## src/rtl/mips_timer_pkg.sv

```systemverilog
// Shared definitions for the memory-mapped countdown timer: register offsets,
// mode/state encodings and the address window used by the core's decode.
package mips_timer_pkg;

    localparam logic [1:0] TIMER_CTRL   = 2'd0;
    localparam logic [1:0] TIMER_PRESET = 2'd1;
    localparam logic [1:0] TIMER_COUNT  = 2'd2;
    localparam logic [1:0] TIMER_RSVD   = 2'd3;

    localparam logic [31:0] TIMER_ADDR_BASE = 32'h0000_7F00;
    localparam logic [31:0] TIMER_ADDR_LAST = 32'h0000_7F0B;

    typedef enum logic [1:0] {
        MODE_ONESHOT = 2'b00,
        MODE_RELOAD  = 2'b01
    } timer_mode_e;

    typedef enum logic [1:0] {
        ST_IDLE = 2'd0,
        ST_LOAD = 2'd1,
        ST_CNT  = 2'd2,
        ST_INT  = 2'd3
    } timer_state_e;

    // Only the exact 01 encoding reloads; 1x falls back to one-shot.
    function automatic logic is_reload(input logic [1:0] mode);
        return (mode == MODE_RELOAD);
    endfunction

    function automatic logic [31:0] merge_bytes(input logic [31:0] old_val,
                                                input logic [31:0] new_val,
                                                input logic [3:0]  be);
        logic [31:0] res;
        for (int i = 0; i < 4; i++) begin
            res[i*8 +: 8] = be[i] ? new_val[i*8 +: 8] : old_val[i*8 +: 8];
        end
        return res;
    endfunction

endpackage

```

## src/rtl/timer_prescaler.sv

```systemverilog
// Tick generator for the timer: one tick every 2^PS cycles, PS clamped to 7.
// Used only when TIMER_PRESCALE_EN is defined.
module timer_prescaler (
    input  logic       clk_I,
    input  logic       rst_I,
    input  logic       clr_I,
    input  logic [3:0] ps_I,
    output logic       tick_O
);

    logic [7:0] cnt_r;
    logic [2:0] ps_eff_s;
    logic [7:0] mask_s;

    // Clamp the prescale exponent and form the low-bit mask that marks a tick
    always_comb begin
        ps_eff_s = ps_I[3] ? 3'd7 : ps_I[2:0];
        mask_s   = (8'd1 << ps_eff_s) - 8'd1;
        tick_O   = ((cnt_r & mask_s) == mask_s);
    end

    // Free-running counter, restarted whenever the timer reloads
    always_ff @(posedge clk_I) begin
        if (!rst_I) begin
            cnt_r <= 8'd0;
        end else if (clr_I) begin
            cnt_r <= 8'd0;
        end else begin
            cnt_r <= cnt_r + 8'd1;
        end
    end

endmodule

```

## src/rtl/mips_timer.sv

```systemverilog
// Memory-mapped countdown timer (CTRL/PRESET/COUNT) with one-shot and
// auto-reload modes. Optional prescaler enabled by defining TIMER_PRESCALE_EN.
import mips_timer_pkg::*;

module mips_timer #(
    parameter logic [31:0] PRESET_RST = 32'h0000_0000
) (
    input  logic        clk_I,
    input  logic        rst_I,
    input  logic [1:0]  addr_I,
    input  logic        we_I,
    input  logic [3:0]  be_I,
    input  logic [31:0] din_I,
    output logic [31:0] dout_O,
    output logic        irq_O
);

    timer_state_e state_r, state_s;
    logic         en_r, en_w_s, en_s;
    logic [1:0]   mode_r, mode_s;
    logic         im_r, im_s;
    logic [31:0]  preset_r, preset_s;
    logic [31:0]  count_r, count_s;
    logic         irq_r, irq_s;
    logic         ctrl_wr_s;
    logic [3:0]   ctrl_lo_s;
    logic         load_s;
    logic         enter_int_s;
    logic         tick_s;
    logic [3:0]   ps_rd_s;

`ifdef TIMER_PRESCALE_EN
    logic [3:0]   ps_r, ps_s;

    timer_prescaler u_prescaler (
        .clk_I  (clk_I),
        .rst_I  (rst_I),
        .clr_I  (load_s),
        .ps_I   (ps_r),
        .tick_O (tick_s)
    );

    assign ps_rd_s = ps_r;

    // PS lives in the CTRL low byte alongside EN/MODE/IM
    always_comb begin
        ps_s = (ctrl_wr_s && be_I[0]) ? din_I[7:4] : ps_r;
    end
`else
    assign tick_s  = 1'b1;
    assign ps_rd_s = 4'd0;
`endif

    // Register write decode with per-lane byte enables
    always_comb begin
        ctrl_wr_s = we_I && (addr_I == TIMER_CTRL);
        ctrl_lo_s = be_I[0] ? din_I[3:0] : {im_r, mode_r, en_r};
        if (ctrl_wr_s) begin
            en_w_s = ctrl_lo_s[0];
            mode_s = ctrl_lo_s[2:1];
            im_s   = ctrl_lo_s[3];
        end else begin
            en_w_s = en_r;
            mode_s = mode_r;
            im_s   = im_r;
        end
        if (we_I && (addr_I == TIMER_PRESET)) begin
            preset_s = merge_bytes(preset_r, din_I, be_I);
        end else begin
            preset_s = preset_r;
        end
    end

    // Next-state and counter logic; a disabling CTRL write beats every other event
    always_comb begin
        state_s = state_r;
        count_s = count_r;
        load_s  = 1'b0;
        if (ctrl_wr_s && !en_w_s) begin
            state_s = ST_IDLE;
        end else begin
            case (state_r)
                ST_IDLE: begin
                    state_s = en_r ? ST_LOAD : ST_IDLE;
                end
                ST_LOAD: begin
                    count_s = preset_r;
                    load_s  = 1'b1;
                    state_s = ST_CNT;
                end
                ST_CNT: begin
                    if (count_r == 32'd0) begin
                        state_s = ST_INT;
                    end else if (tick_s) begin
                        if (count_r == 32'd1) begin
                            count_s = 32'd0;
                            state_s = ST_INT;
                        end else begin
                            count_s = count_r - 32'd1;
                        end
                    end else begin
                        count_s = count_r;
                    end
                end
                ST_INT: begin
                    state_s = (ctrl_wr_s || is_reload(mode_r)) ? ST_LOAD : ST_INT;
                end
                default: begin
                    state_s = ST_IDLE;
                end
            endcase
        end
        // One-shot expiry drops EN so software sees the timer has stopped
        enter_int_s = (state_s == ST_INT) && (state_r != ST_INT);
        en_s        = (enter_int_s && !is_reload(mode_s)) ? 1'b0 : en_w_s;
        irq_s       = (state_s == ST_INT) && im_s;
    end

    // State, register file and interrupt flop
    always_ff @(posedge clk_I) begin
        if (!rst_I) begin
            state_r  <= ST_IDLE;
            en_r     <= 1'b0;
            mode_r   <= 2'b00;
            im_r     <= 1'b0;
            preset_r <= PRESET_RST;
            count_r  <= 32'd0;
            irq_r    <= 1'b0;
`ifdef TIMER_PRESCALE_EN
            ps_r     <= 4'd0;
`endif
        end else begin
            state_r  <= state_s;
            en_r     <= en_s;
            mode_r   <= mode_s;
            im_r     <= im_s;
            preset_r <= preset_s;
            count_r  <= count_s;
            irq_r    <= irq_s;
`ifdef TIMER_PRESCALE_EN
            ps_r     <= ps_s;
`endif
        end
    end

    // Read mux, combinational from the word select
    always_comb begin
        case (addr_I)
            TIMER_CTRL:   dout_O = {24'd0, ps_rd_s, im_r, mode_r, en_r};
            TIMER_PRESET: dout_O = preset_r;
            TIMER_COUNT:  dout_O = count_r;
            default:      dout_O = 32'd0;
        endcase
    end

    assign irq_O = irq_r;

endmodule

```

## config.mk

```make
export PLATFORM = ihp-sg13g2
export DESIGN_NAME = mips_timer
export DESIGN_NICKNAME = d
export VERILOG_FILES = /design/src/rtl/mips_timer_pkg.sv /design/src/rtl/timer_prescaler.sv /design/src/rtl/mips_timer.sv
export SDC_FILE = /design/constraint.sdc
export NUM_CORES = 1
export LEC_CHECK = 0
export BUFFER_PORTS_ARGS = -buffer_cell sg13g2_buf_2
export CAP_MARGIN = 15
export CORE_MARGIN = 20
export CORE_UTILIZATION = 50
export DETAILED_ROUTE_END_ITERATION = 10
export HOLD_SLACK_MARGIN = 0.05
export PLACE_DENSITY = 0.79
export SETUP_SLACK_MARGIN = 0.4
export SYNTH_ARGS = -nofsm -noshare
export SYNTH_HDL_FRONTEND = slang
export SYNTH_SLANG_ARGS = --single-unit
```

## constraint.sdc

```tcl
create_clock -name clk_I -period 3.5 [get_ports clk_I]
set_input_delay 0.525 -clock clk_I [delete_from_list [all_inputs] [get_ports clk_I]]
set_output_delay 0.525 -clock clk_I [all_outputs]
set_load 0.01 [all_outputs]
```

=== Word-level counts from Yosys, hierarchy flattened ===
Cells that the tools add are included.

* Equality and inequality tests: 11
* Reductions and logical operators: 19
* Muxes and demuxes: 14
* Bitwise operators: 2
* Add/sub/neg operators: 1

{| class="wikitable"
|+ Operators by type and width
! operator !! number
|-
| 32-bit case mux with 3 select lines || 1
|-
| 32-bit 2-to-1 mux || 2
|-
| 32-bit case mux with 2 select lines || 1
|-
| 32-bit by 1-bit equality test with 1-bit output, second input constant || 1
|-
| 32-bit zero test || 1
|-
| 32-bit by 1-bit subtractor with 32-bit output, second input constant || 1
|-
| 2-bit 2-to-1 mux || 5
|-
| 2-bit by 1-bit equality test with 1-bit output, second input constant || 4
|-
| 2-bit equality test, second input constant || 4
|-
| 2-bit case mux with 4 select lines || 1
|-
| 2-bit AND reduction || 4
|-
| 1-bit logical AND || 6
|-
| 2-bit zero test || 2
|-
| 4-bit 2-to-1 mux || 1
|-
| 2-bit != test, second input constant || 2
|-
| 1-bit 2-to-1 mux || 3
|-
| 3-bit AND reduction || 1
|-
| 1-bit zero test || 2
|-
| 1-bit inverter || 2
|-
| 2-bit nonzero test || 1
|-
| 2-bit OR reduction || 1
|-
| 1-bit logical OR || 1
|}

* Output and inout port bits: 33
* Flip-flop bits (word level): 71
* Word-level logic and storage cells: 57

=== Depth between registers and ports, before layout ===
Gate-level depths: netlist of the first run.

* Depth in word-level cells: 10
* Gate-level depth with buffers: 10
* Mapped depth without buffers: 6

=== Worst setup path after synthesis of the first run ===
OpenSTA, ideal clock, no wires.

* Path kind: input port to flip-flop
* Start point: in be_I[0]
* End point: reg count_r[13]
* Path slack: 1.817 ns
* Cell stages on the path: 8
* Data arrival time: 1.545 ns
* Cells stage by stage: buf_4 > mux2_1 > nor4_2 > or2_1 > buf_8 > nor2_2 > buf_4 > a221oi_1

* Cells in the longest elaborated chain, start to end: 6

{| class="wikitable"
|+ RTL lines
! item !! RTL line !! text
|-
| start, declared || mips_timer.sv:12 || <nowiki>input logic [3:0] be_I,</nowiki>
|-
| 4-bit 2-to-1 mux || mips_timer.sv:57 || <nowiki>ctrl_lo_s = be_I[0] ? din_I[3:0] : {im_r, mode_r, en_r};</nowiki>
|-
| 1-bit 2-to-1 mux || mips_timer.sv:58 || <nowiki>if (ctrl_wr_s) begin</nowiki>
|-
| 1-bit zero test || mips_timer.sv:79 || <nowiki>if (ctrl_wr_s && !en_w_s) begin</nowiki>
|-
| 1-bit logical AND || mips_timer.sv:79 ||
|-
| 1-bit inverter (no source line) || - ||
|-
| 3-bit AND reduction (no source line) || - ||
|-
| end signal, assigned || mips_timer.sv:138 || <nowiki>count_r <= count_s;</nowiki>
|-
| end, declared || mips_timer.sv:23 || <nowiki>logic [31:0] count_r, count_s;</nowiki>
|}

Every way passes these cells.
A chain may end at the register's enable or synchronous reset.

=== Worst setup path after layout of the first run ===
* Start point: in addr_I[0]
* End point: out dout_O[15]

* Cells in the longest elaborated chain, start to end: 2
* Elaborated cells on any way between the ends: 4
* Those cells by class: 2 x eq/ne; 1 x mux; 1 x reduce/logical

{| class="wikitable"
|+ RTL lines
! item !! RTL line !! text
|-
| start, declared || mips_timer.sv:10 || <nowiki>input logic [1:0] addr_I,</nowiki>
|-
| 2-bit equality test, or another cell as far along || mips_timer.sv:148 || <nowiki>case (addr_I)</nowiki>
|-
| 32-bit case mux with 3 select lines * || mips_timer.sv:148 ||
|-
| end, declared || mips_timer.sv:14 || <nowiki>output logic [31:0] dout_O,</nowiki>
|}

Mark *: on every way between the ends. The rest lies on a longest branch, timed or not.

==> results of run 1 <==
[stage by stage]
step	cells	util, %	setup WS [ns]	hold WS (ns)	cell area [sq um]
floorplan	663	-	1.82	0.277	8970
global placement	727	57.9	1.22	0.303	9360
detailed placement	727	57.9	1.17	0.307	9360
CTS	753	60.6	1.18	0.318	9800
global route	753	60.6	1.06	0.319	9800
finish	753	60.6	1.18	0.317	9800
[flip-flops by register name (all words and copies together) (netlist names)]
register / count
count_r: 32
preset_r: 32
mode_r: 2
state_r: 2
en_r: 1
im_r: 1
irq_O: 1
[cell families (layout without fill, tap and decap cells)]
| family | Yosys count | in the layout |
|---|---|---|
| and+or+nand+nor | 247 | 247 |
| DFF | 71 | 71 |
| AOI/OAI and AO/OA | 169 | 169 |
| buffers and inverters | 100 | 190 |
| other | 1 | 71 |
| muxes | 5 | 5 |
[cell usage after synthesis, types with 2 or more instances]
| library cell | instances | share of area (%) |
|---|---|---|
| sg13g2_nor4_1 | 7 | 0.90 |
| sg13g2_a21oi_2 | 11 | 1.9 |
| sg13g2_buf_2 | 6 | 0.64 |
| sg13g2_or2_1 | 4 | 0.43 |
| sg13g2_a21o_1 | 6 | 0.90 |
| sg13g2_buf_4 | 13 | 2.2 |
| sg13g2_or3_1 | 3 | 0.45 |
| sg13g2_buf_8 | 4 | 1.1 |
| sg13g2_buf_1 | 31 | 2.7 |
| sg13g2_nor2_1 | 33 | 2.8 |
| sg13g2_or4_1 | 6 | 1.0 |
| sg13g2_nand2b_1 | 45 | 4.8 |
| sg13g2_nor2b_1 | 11 | 1.2 |
| sg13g2_nand3_1 | 15 | 1.6 |
| sg13g2_nor3_1 | 14 | 1.5 |
| sg13g2_dfrbpq_1 | 71 | 41 |
| sg13g2_nor2_2 | 2 | 0.26 |
| sg13g2_and2_1 | 20 | 2.1 |
| sg13g2_nor4_2 | 9 | 2.3 |
| sg13g2_mux2_1 | 5 | 1.1 |
| sg13g2_o21ai_1 | 40 | 4.3 |
| sg13g2_inv_1 | 44 | 2.8 |
| sg13g2_nand2_1 | 61 | 5.2 |
| sg13g2_a22oi_1 | 49 | 6.3 |
| sg13g2_a221oi_1 | 4 | 0.69 |
| sg13g2_nand4_1 | 6 | 0.77 |
| sg13g2_nor3_2 | 2 | 0.39 |
| sg13g2_and3_1 | 4 | 0.60 |
| sg13g2_a21oi_1 | 59 | 6.3 |
[critical path, stage by stage]
cell and delay (ns):
sg13g2_buf_2 0.08, sg13g2_buf_1 0.15, sg13g2_nor2b_1 0.33, sg13g2_buf_1 0.25
sg13g2_buf_1 0.21, sg13g2_a22oi_1 0.11, sg13g2_inv_1 0.05, sg13g2_buf_2 0.08
[final cells by class]
class                           instances  area, sq um
Clock buffer                           17          392
Clock inverter                          9         49.0
Fill cell                             917         6360
Inverter                               45          247
Multi-Input combinational cell        421         4120
Sequential cell                        71         3480
Tie cell                               71          515
Timing Repair Buffer                  119          996
[power groups by stage]
stage               registers (mW)  logic (mW)  clock network (mW)
finish                        1.12       0.134               0.582
global route                  1.12       0.147               0.628
CTS                           1.12       0.132               0.593
detailed placement            1.13       0.131                   0
global placement              1.13       0.128                   0
floorplan                     1.13      0.0981                   0
[cell usage in the layout (no fill, tap or decap), drive strengths merged, types with 7 or more instances in the layout]
master,Yosys,routed
a21oi,70,70
a22oi,49,49
and2,20,20
buf,55,136
dfrbpq,71,71
inv,45,54
nand2,62,62
nand2b,46,46
nand3,15,15
nor2,35,35
nor2b,11,11
nor3,16,16
nor4,16,16
o21ai,40,40
or4,7,7
tiehi,1,71
[layer usage]
metal	GRT usage [%]	routed length (um)	vias to the layer above
Metal4	0.223	801	4
Metal2	21.8	9290	1998
Metal5	0	30	-
Metal3	13.4	7960	154
Metal1	-	-	2338
[worst max path at each step]
stage	from	end
6_report	addr_I[0]	dout_O[15]
5_1_grt	addr_I[0]	dout_O[21]
4_1_cts	addr_I[0]	dout_O[21]
3_5_place_dp	addr_I[0]	dout_O[21]
3_3_place_gp	addr_I[0]	dout_O[21]
2_1_floorplan	be_I[0]	count_r[13]$_SDFFE_PN0P_
==> results.toml, run 1 <==
[critical_path]
crit-reg2reg-launch = "count_r[0]$_SDFFE_PN0P_"
timing.critical_path.fanout_max = 8
rr_worst_depth = 7
rrSetupSlack_ns = 1.53
worstSetupEndpointType = "output port"
start_kind = "input pin"
cp.arrival_ns = 1.80
crit_required_ns = 2.97
crit_type = "input pin to output port"
critical_path.reg2reg.endpoint = "count_r[5]$_SDFFE_PN0P_"

[drt]
detail-route-antenna-nets = 0
route.vias.total = 4494
wl_per_cell_um = 24.0
via_per_inst = 5.97
drc = 0
drt-pass1-iter-count = 4
wl_um = 18100
initialDrtViolationCount = 280

[cts]
hold_buffers = 0
cts_tree = "done"
cts_made_buffers = 17
clkSinkCount = 71
worst_skew_pair.late_latency_ns = 0.34
cts.repair.resized = 0
clock_path_buffers = 2
ctsHtreeMaxLevel = 4
cts-root-buf = "sg13g2_buf_4"
postCtsSetupRepairBufs = 0
cts.clk_slew.worst_paths_ns = 0.03

[timing]
timing.final.hold_violations = 0
slew_headroom_pct = 84.2
setup_repair_after_global_routing_missed_its_margin = "false"
fin_crit_ns = 2.32
worst_pin_slew_ns = 0.395
finClkSkew_ns = 0.00350
layout_worst_path_cycle_share_pct = 66.3
max_fanout_violation_count = 1
setup_tns_ns = 0
final_max_slew_viol_count = 0
setup_violations = 0
fmax_mhz = 431

[floorplanning]
core_area_sq_um = 16200
die_h_um = 170
rows = 33
start_util_pct = 52.4
chipWidth_um = 170
tapCellCount = 0
die-area_sq_um = 28900
boundaryPins = 74

[min_path]
timing.hold.worst_path_depth = 2
min_path_type = "flip-flop to flip-flop"
worstHoldStart = "mode_r[0]$_SDFF_PN0_"
worst_hold_path.endpoint = "mode_r[0]$_SDFF_PN0_"

[yosys]
synth_compound_gate_area_share_pct = 20.4
post_synth_xor_area_fraction_pct = 0
post_synth_and_or_nand_nor_area_fraction_pct = 27.3
ys_seq_area_share_pct = 41.1
ys_dominant_reg_cell = "sg13g2_dfrbpq_1"
post_synth_instance_area_sq_um = 8460
synth.ff_latch_count = 71
post_synth.cell_area_avg_sq_um = 14.3
yosys.cell_types.count = 37
synth.mux.area_fraction_pct = 1.07
synth_comb_area_leader = "simple AND/OR/NAND/NOR gates"
synthesis.instances = 593
yosys_warnings = 1

[global_route]
grt_pass1_vias = 4445
overflow = 0
grt_start_max_net_pins = 17
grt_antenna_before_repair = 0
grt_pass1_wl_um = 28500
grt_usage_pct = 8.60

[power_and_ir_drop]
worst_ir_drop_vdd_mv = 2.46
fin_total_pwr_mw = 1.83
power_per_cell_area_nw_per_um2 = 187
internal_power_mw = 1.51
clkPwrFrac_pct = 31.7
seq_power_share_pct = 61.0
netSwitchingFraction_pct = 17.5
combPwrFrac_pct = 7.3
switching_component_of_the_power_uw = 321
power.static_leakage_nw = 436

[final_layout]
area_delta_synth_final_pct = 15.8
design.final.nets = 787
antenna_cells = 0
share_of_final_layout_standard_cells_stronger_than_drive_strength_1_pct = 15.7

[status]
outcome = "complete, but fails checks"
failing_checks = "max-fanout violations"

[flow_run]
max-cap-violations = 0

[placed_design]
port-buffer-count = 73
dp_hpwl_um = 14300
globalplace.congestion = 0.508
(Power assumes the default switching activity.)
==> run 2: changes to the inputs <==
- clock period: 3.5 -> 2.15 ns (I/O delays scaled with it)
==> run 2 against run 1 <==
The flow still finishes with violations (max-fanout violations); global-route usage grew 0.19 points; sequential share of layout area shrank 0.45 points; core utilization grew 0.77 points; hold slack lost 0.16 ns; non-clock buffer count grew 11; combinational power grew 68%; first-iteration DRC count shrank 2.1%; clock power grew 62%; largest cell class unchanged.
==> results.toml, run 2 (same netlist as run 1, synthesis figures left out) <==
[status]
outcome = "complete, but fails checks"
failing_checks = "max-fanout violations"

[cts]
clock_path_buffers = 2
cts.clk_slew.worst_paths_ns = 0.03
worst_skew_pair.late_latency_ns = 0.34
ctsHtreeMaxLevel = 4
cts-root-buf = "sg13g2_buf_4"
clkSinkCount = 71
hold_buffers = 0
cts_tree = "done"
cts_made_buffers = 17

[timing]
finClkSkew_ns = 0.00397
worst_hold_slack_ns = 0.155
fin_crit_ns = 1.66
setup_tns_ns = 0
max_fanout_violation_count = 1
final_max_slew_viol_count = 0
setup_violations = 0
setup_repair_after_global_routing_missed_its_margin = "false"
layout_worst_path_cycle_share_pct = 77.4
fmax_mhz = 601
slew_headroom_pct = 85.8
timing.final.hold_violations = 0
worst_pin_slew_ns = 0.355

[floorplanning]
start_util_pct = 52.4
rows = 33
core_area_sq_um = 16200
die_h_um = 170
die-area_sq_um = 28900
boundaryPins = 74
tapCellCount = 0
chipWidth_um = 170

[final_layout]
layout.cells.most_common = "sg13g2_buf_2"
largest_registers = "count_r x32, preset_r x32"
final_core_utilization_pct = 61.4
final_cell_count_no_fill = 764
area_delta_synth_final_pct = 17.3
fillerInstances = 893
multi_input_comb_area_sq_um = 4140
layout.area.seq_sq_um = 3480
antenna_cells = 0
design.final.nets = 798
share_of_final_layout_standard_cells_stronger_than_drive_strength_1_pct = 16.6
most_frequent_cells_in_the_layout = "sg13g2_buf_2, sg13g2_dfrbpq_1, sg13g2_tiehi, sg13g2_nand2_1, sg13g2_a21oi_1"

[min_path]
min_path_type = "input pin to flip-flop"
worstHoldStart = "din_I[27]"
worst_hold_path.endpoint = "preset_r[27]$_SDFFE_PN0P_"
timing.hold.worst_path_depth = 3

[global_route]
grt_start_max_net_pins = 17
grt_antenna_before_repair = 0
grt_pass1_wl_um = 29200
grt_usage_pct = 8.79
grt_pass1_vias = 4574
overflow = 0

[critical_path]
setup.worst_path.start = "count_r[16]$_SDFFE_PN0P_"
start_kind = "flip-flop"
crit-reg2reg-launch = "count_r[16]$_SDFFE_PN0P_"
timing.critical_path.fanout_max = 8
worstSetupEndpointType = "flip-flop"
crit_type = "flip-flop to flip-flop"
critical_path.reg2reg.endpoint = "count_r[5]$_SDFFE_PN0P_"
rr_worst_depth = 7
cp.arrival_ns = 1.87
crit_required_ns = 2.36
rrSetupSlack_ns = 0.49

[drt]
route.vias.total = 4589
via_per_inst = 6.01
wl_per_cell_um = 24.1
initialDrtViolationCount = 274
wl_um = 18400
drc = 0
drt-pass1-iter-count = 4
detail-route-antenna-nets = 0

[placed_design]
port-buffer-count = 73
dp_hpwl_um = 14500
globalplace.congestion = 0.509
place_inst = 732

[power_and_ir_drop]
worst_ir_drop_vdd_mv = 9.23
power.static_leakage_nw = 431
power_per_cell_area_nw_per_um2 = 301

[flow_run]
max-cap-violations = 0
==> run 2: changes by cell type in the layout (fill, tap and decap cells not counted), sizes merged <==
cell | previous run | this run
buf | 136 | 147
==> run 2: cell type report <==
class,count,area share (%)
clock buffer,17,3.95
clock inverter,9,0.494
inverter,45,2.49
multi-input combinational,421,41.7
sequential,71,35.0
tie,71,5.19
timing repair buffer,130,11.1
==> run 2: metrics by stage <==
step	worst slack, ns	cell area, sq um	power [mW]
2_1_floorplan	0.669	8970	1.99
3_3_place_gp	0.460	9410	2.05
3_5_place_dp	0.410	9410	2.06
4_1_cts	0.405	9850	3.00
5_1_grt	0.407	9930	3.08
6_report	0.486	9930	2.99
==> run 2: repair_timing <==
action | 4_1_cts | 5_1_grt
setup buffers | 0 | 6
endpoints found under the setup margin | 0 | 41
gates resized for setup | 0 | 6
==> run 2: power breakdown <==
group	switching (mW)	internal, mW
clock network	0.369	0.573
logic	0.141	0.0841
registers	0.0114	1.81
total	0.522	2.47
==> run 2: metal layers <==
metal / vias up / track usage [%] / routed length [um]
Metal1: 2363 / - / -
Metal2: 2057 / 22.3 / 9570
Metal3: 169 / 13.8 / 8020
Metal4: 0 / 0.143 / 849
Metal5: - / 0 / 0
==> run 2: worst max-delay path by stage <==
stage                                    end
global route         count_r[1]$_SDFFE_PN0P_
CTS                  count_r[5]$_SDFFE_PN0P_
global placement    count_r[25]$_SDFFE_PN0P_
detailed placement  count_r[27]$_SDFFE_PN0P_
floorplan           count_r[13]$_SDFFE_PN0P_
finish               count_r[5]$_SDFFE_PN0P_
==> run 2: worst max-delay path, stage by stage, from the launching register on <==
cell and delay [ns]:
sg13g2_dfrbpq_1 0.21, sg13g2_or4_1 0.26, sg13g2_or4_1 0.26, sg13g2_nor4_2 0.24, sg13g2_nand2b_2 0.19, sg13g2_buf_2 0.17
sg13g2_o21ai_1 0.12, sg13g2_a21oi_2 0.07
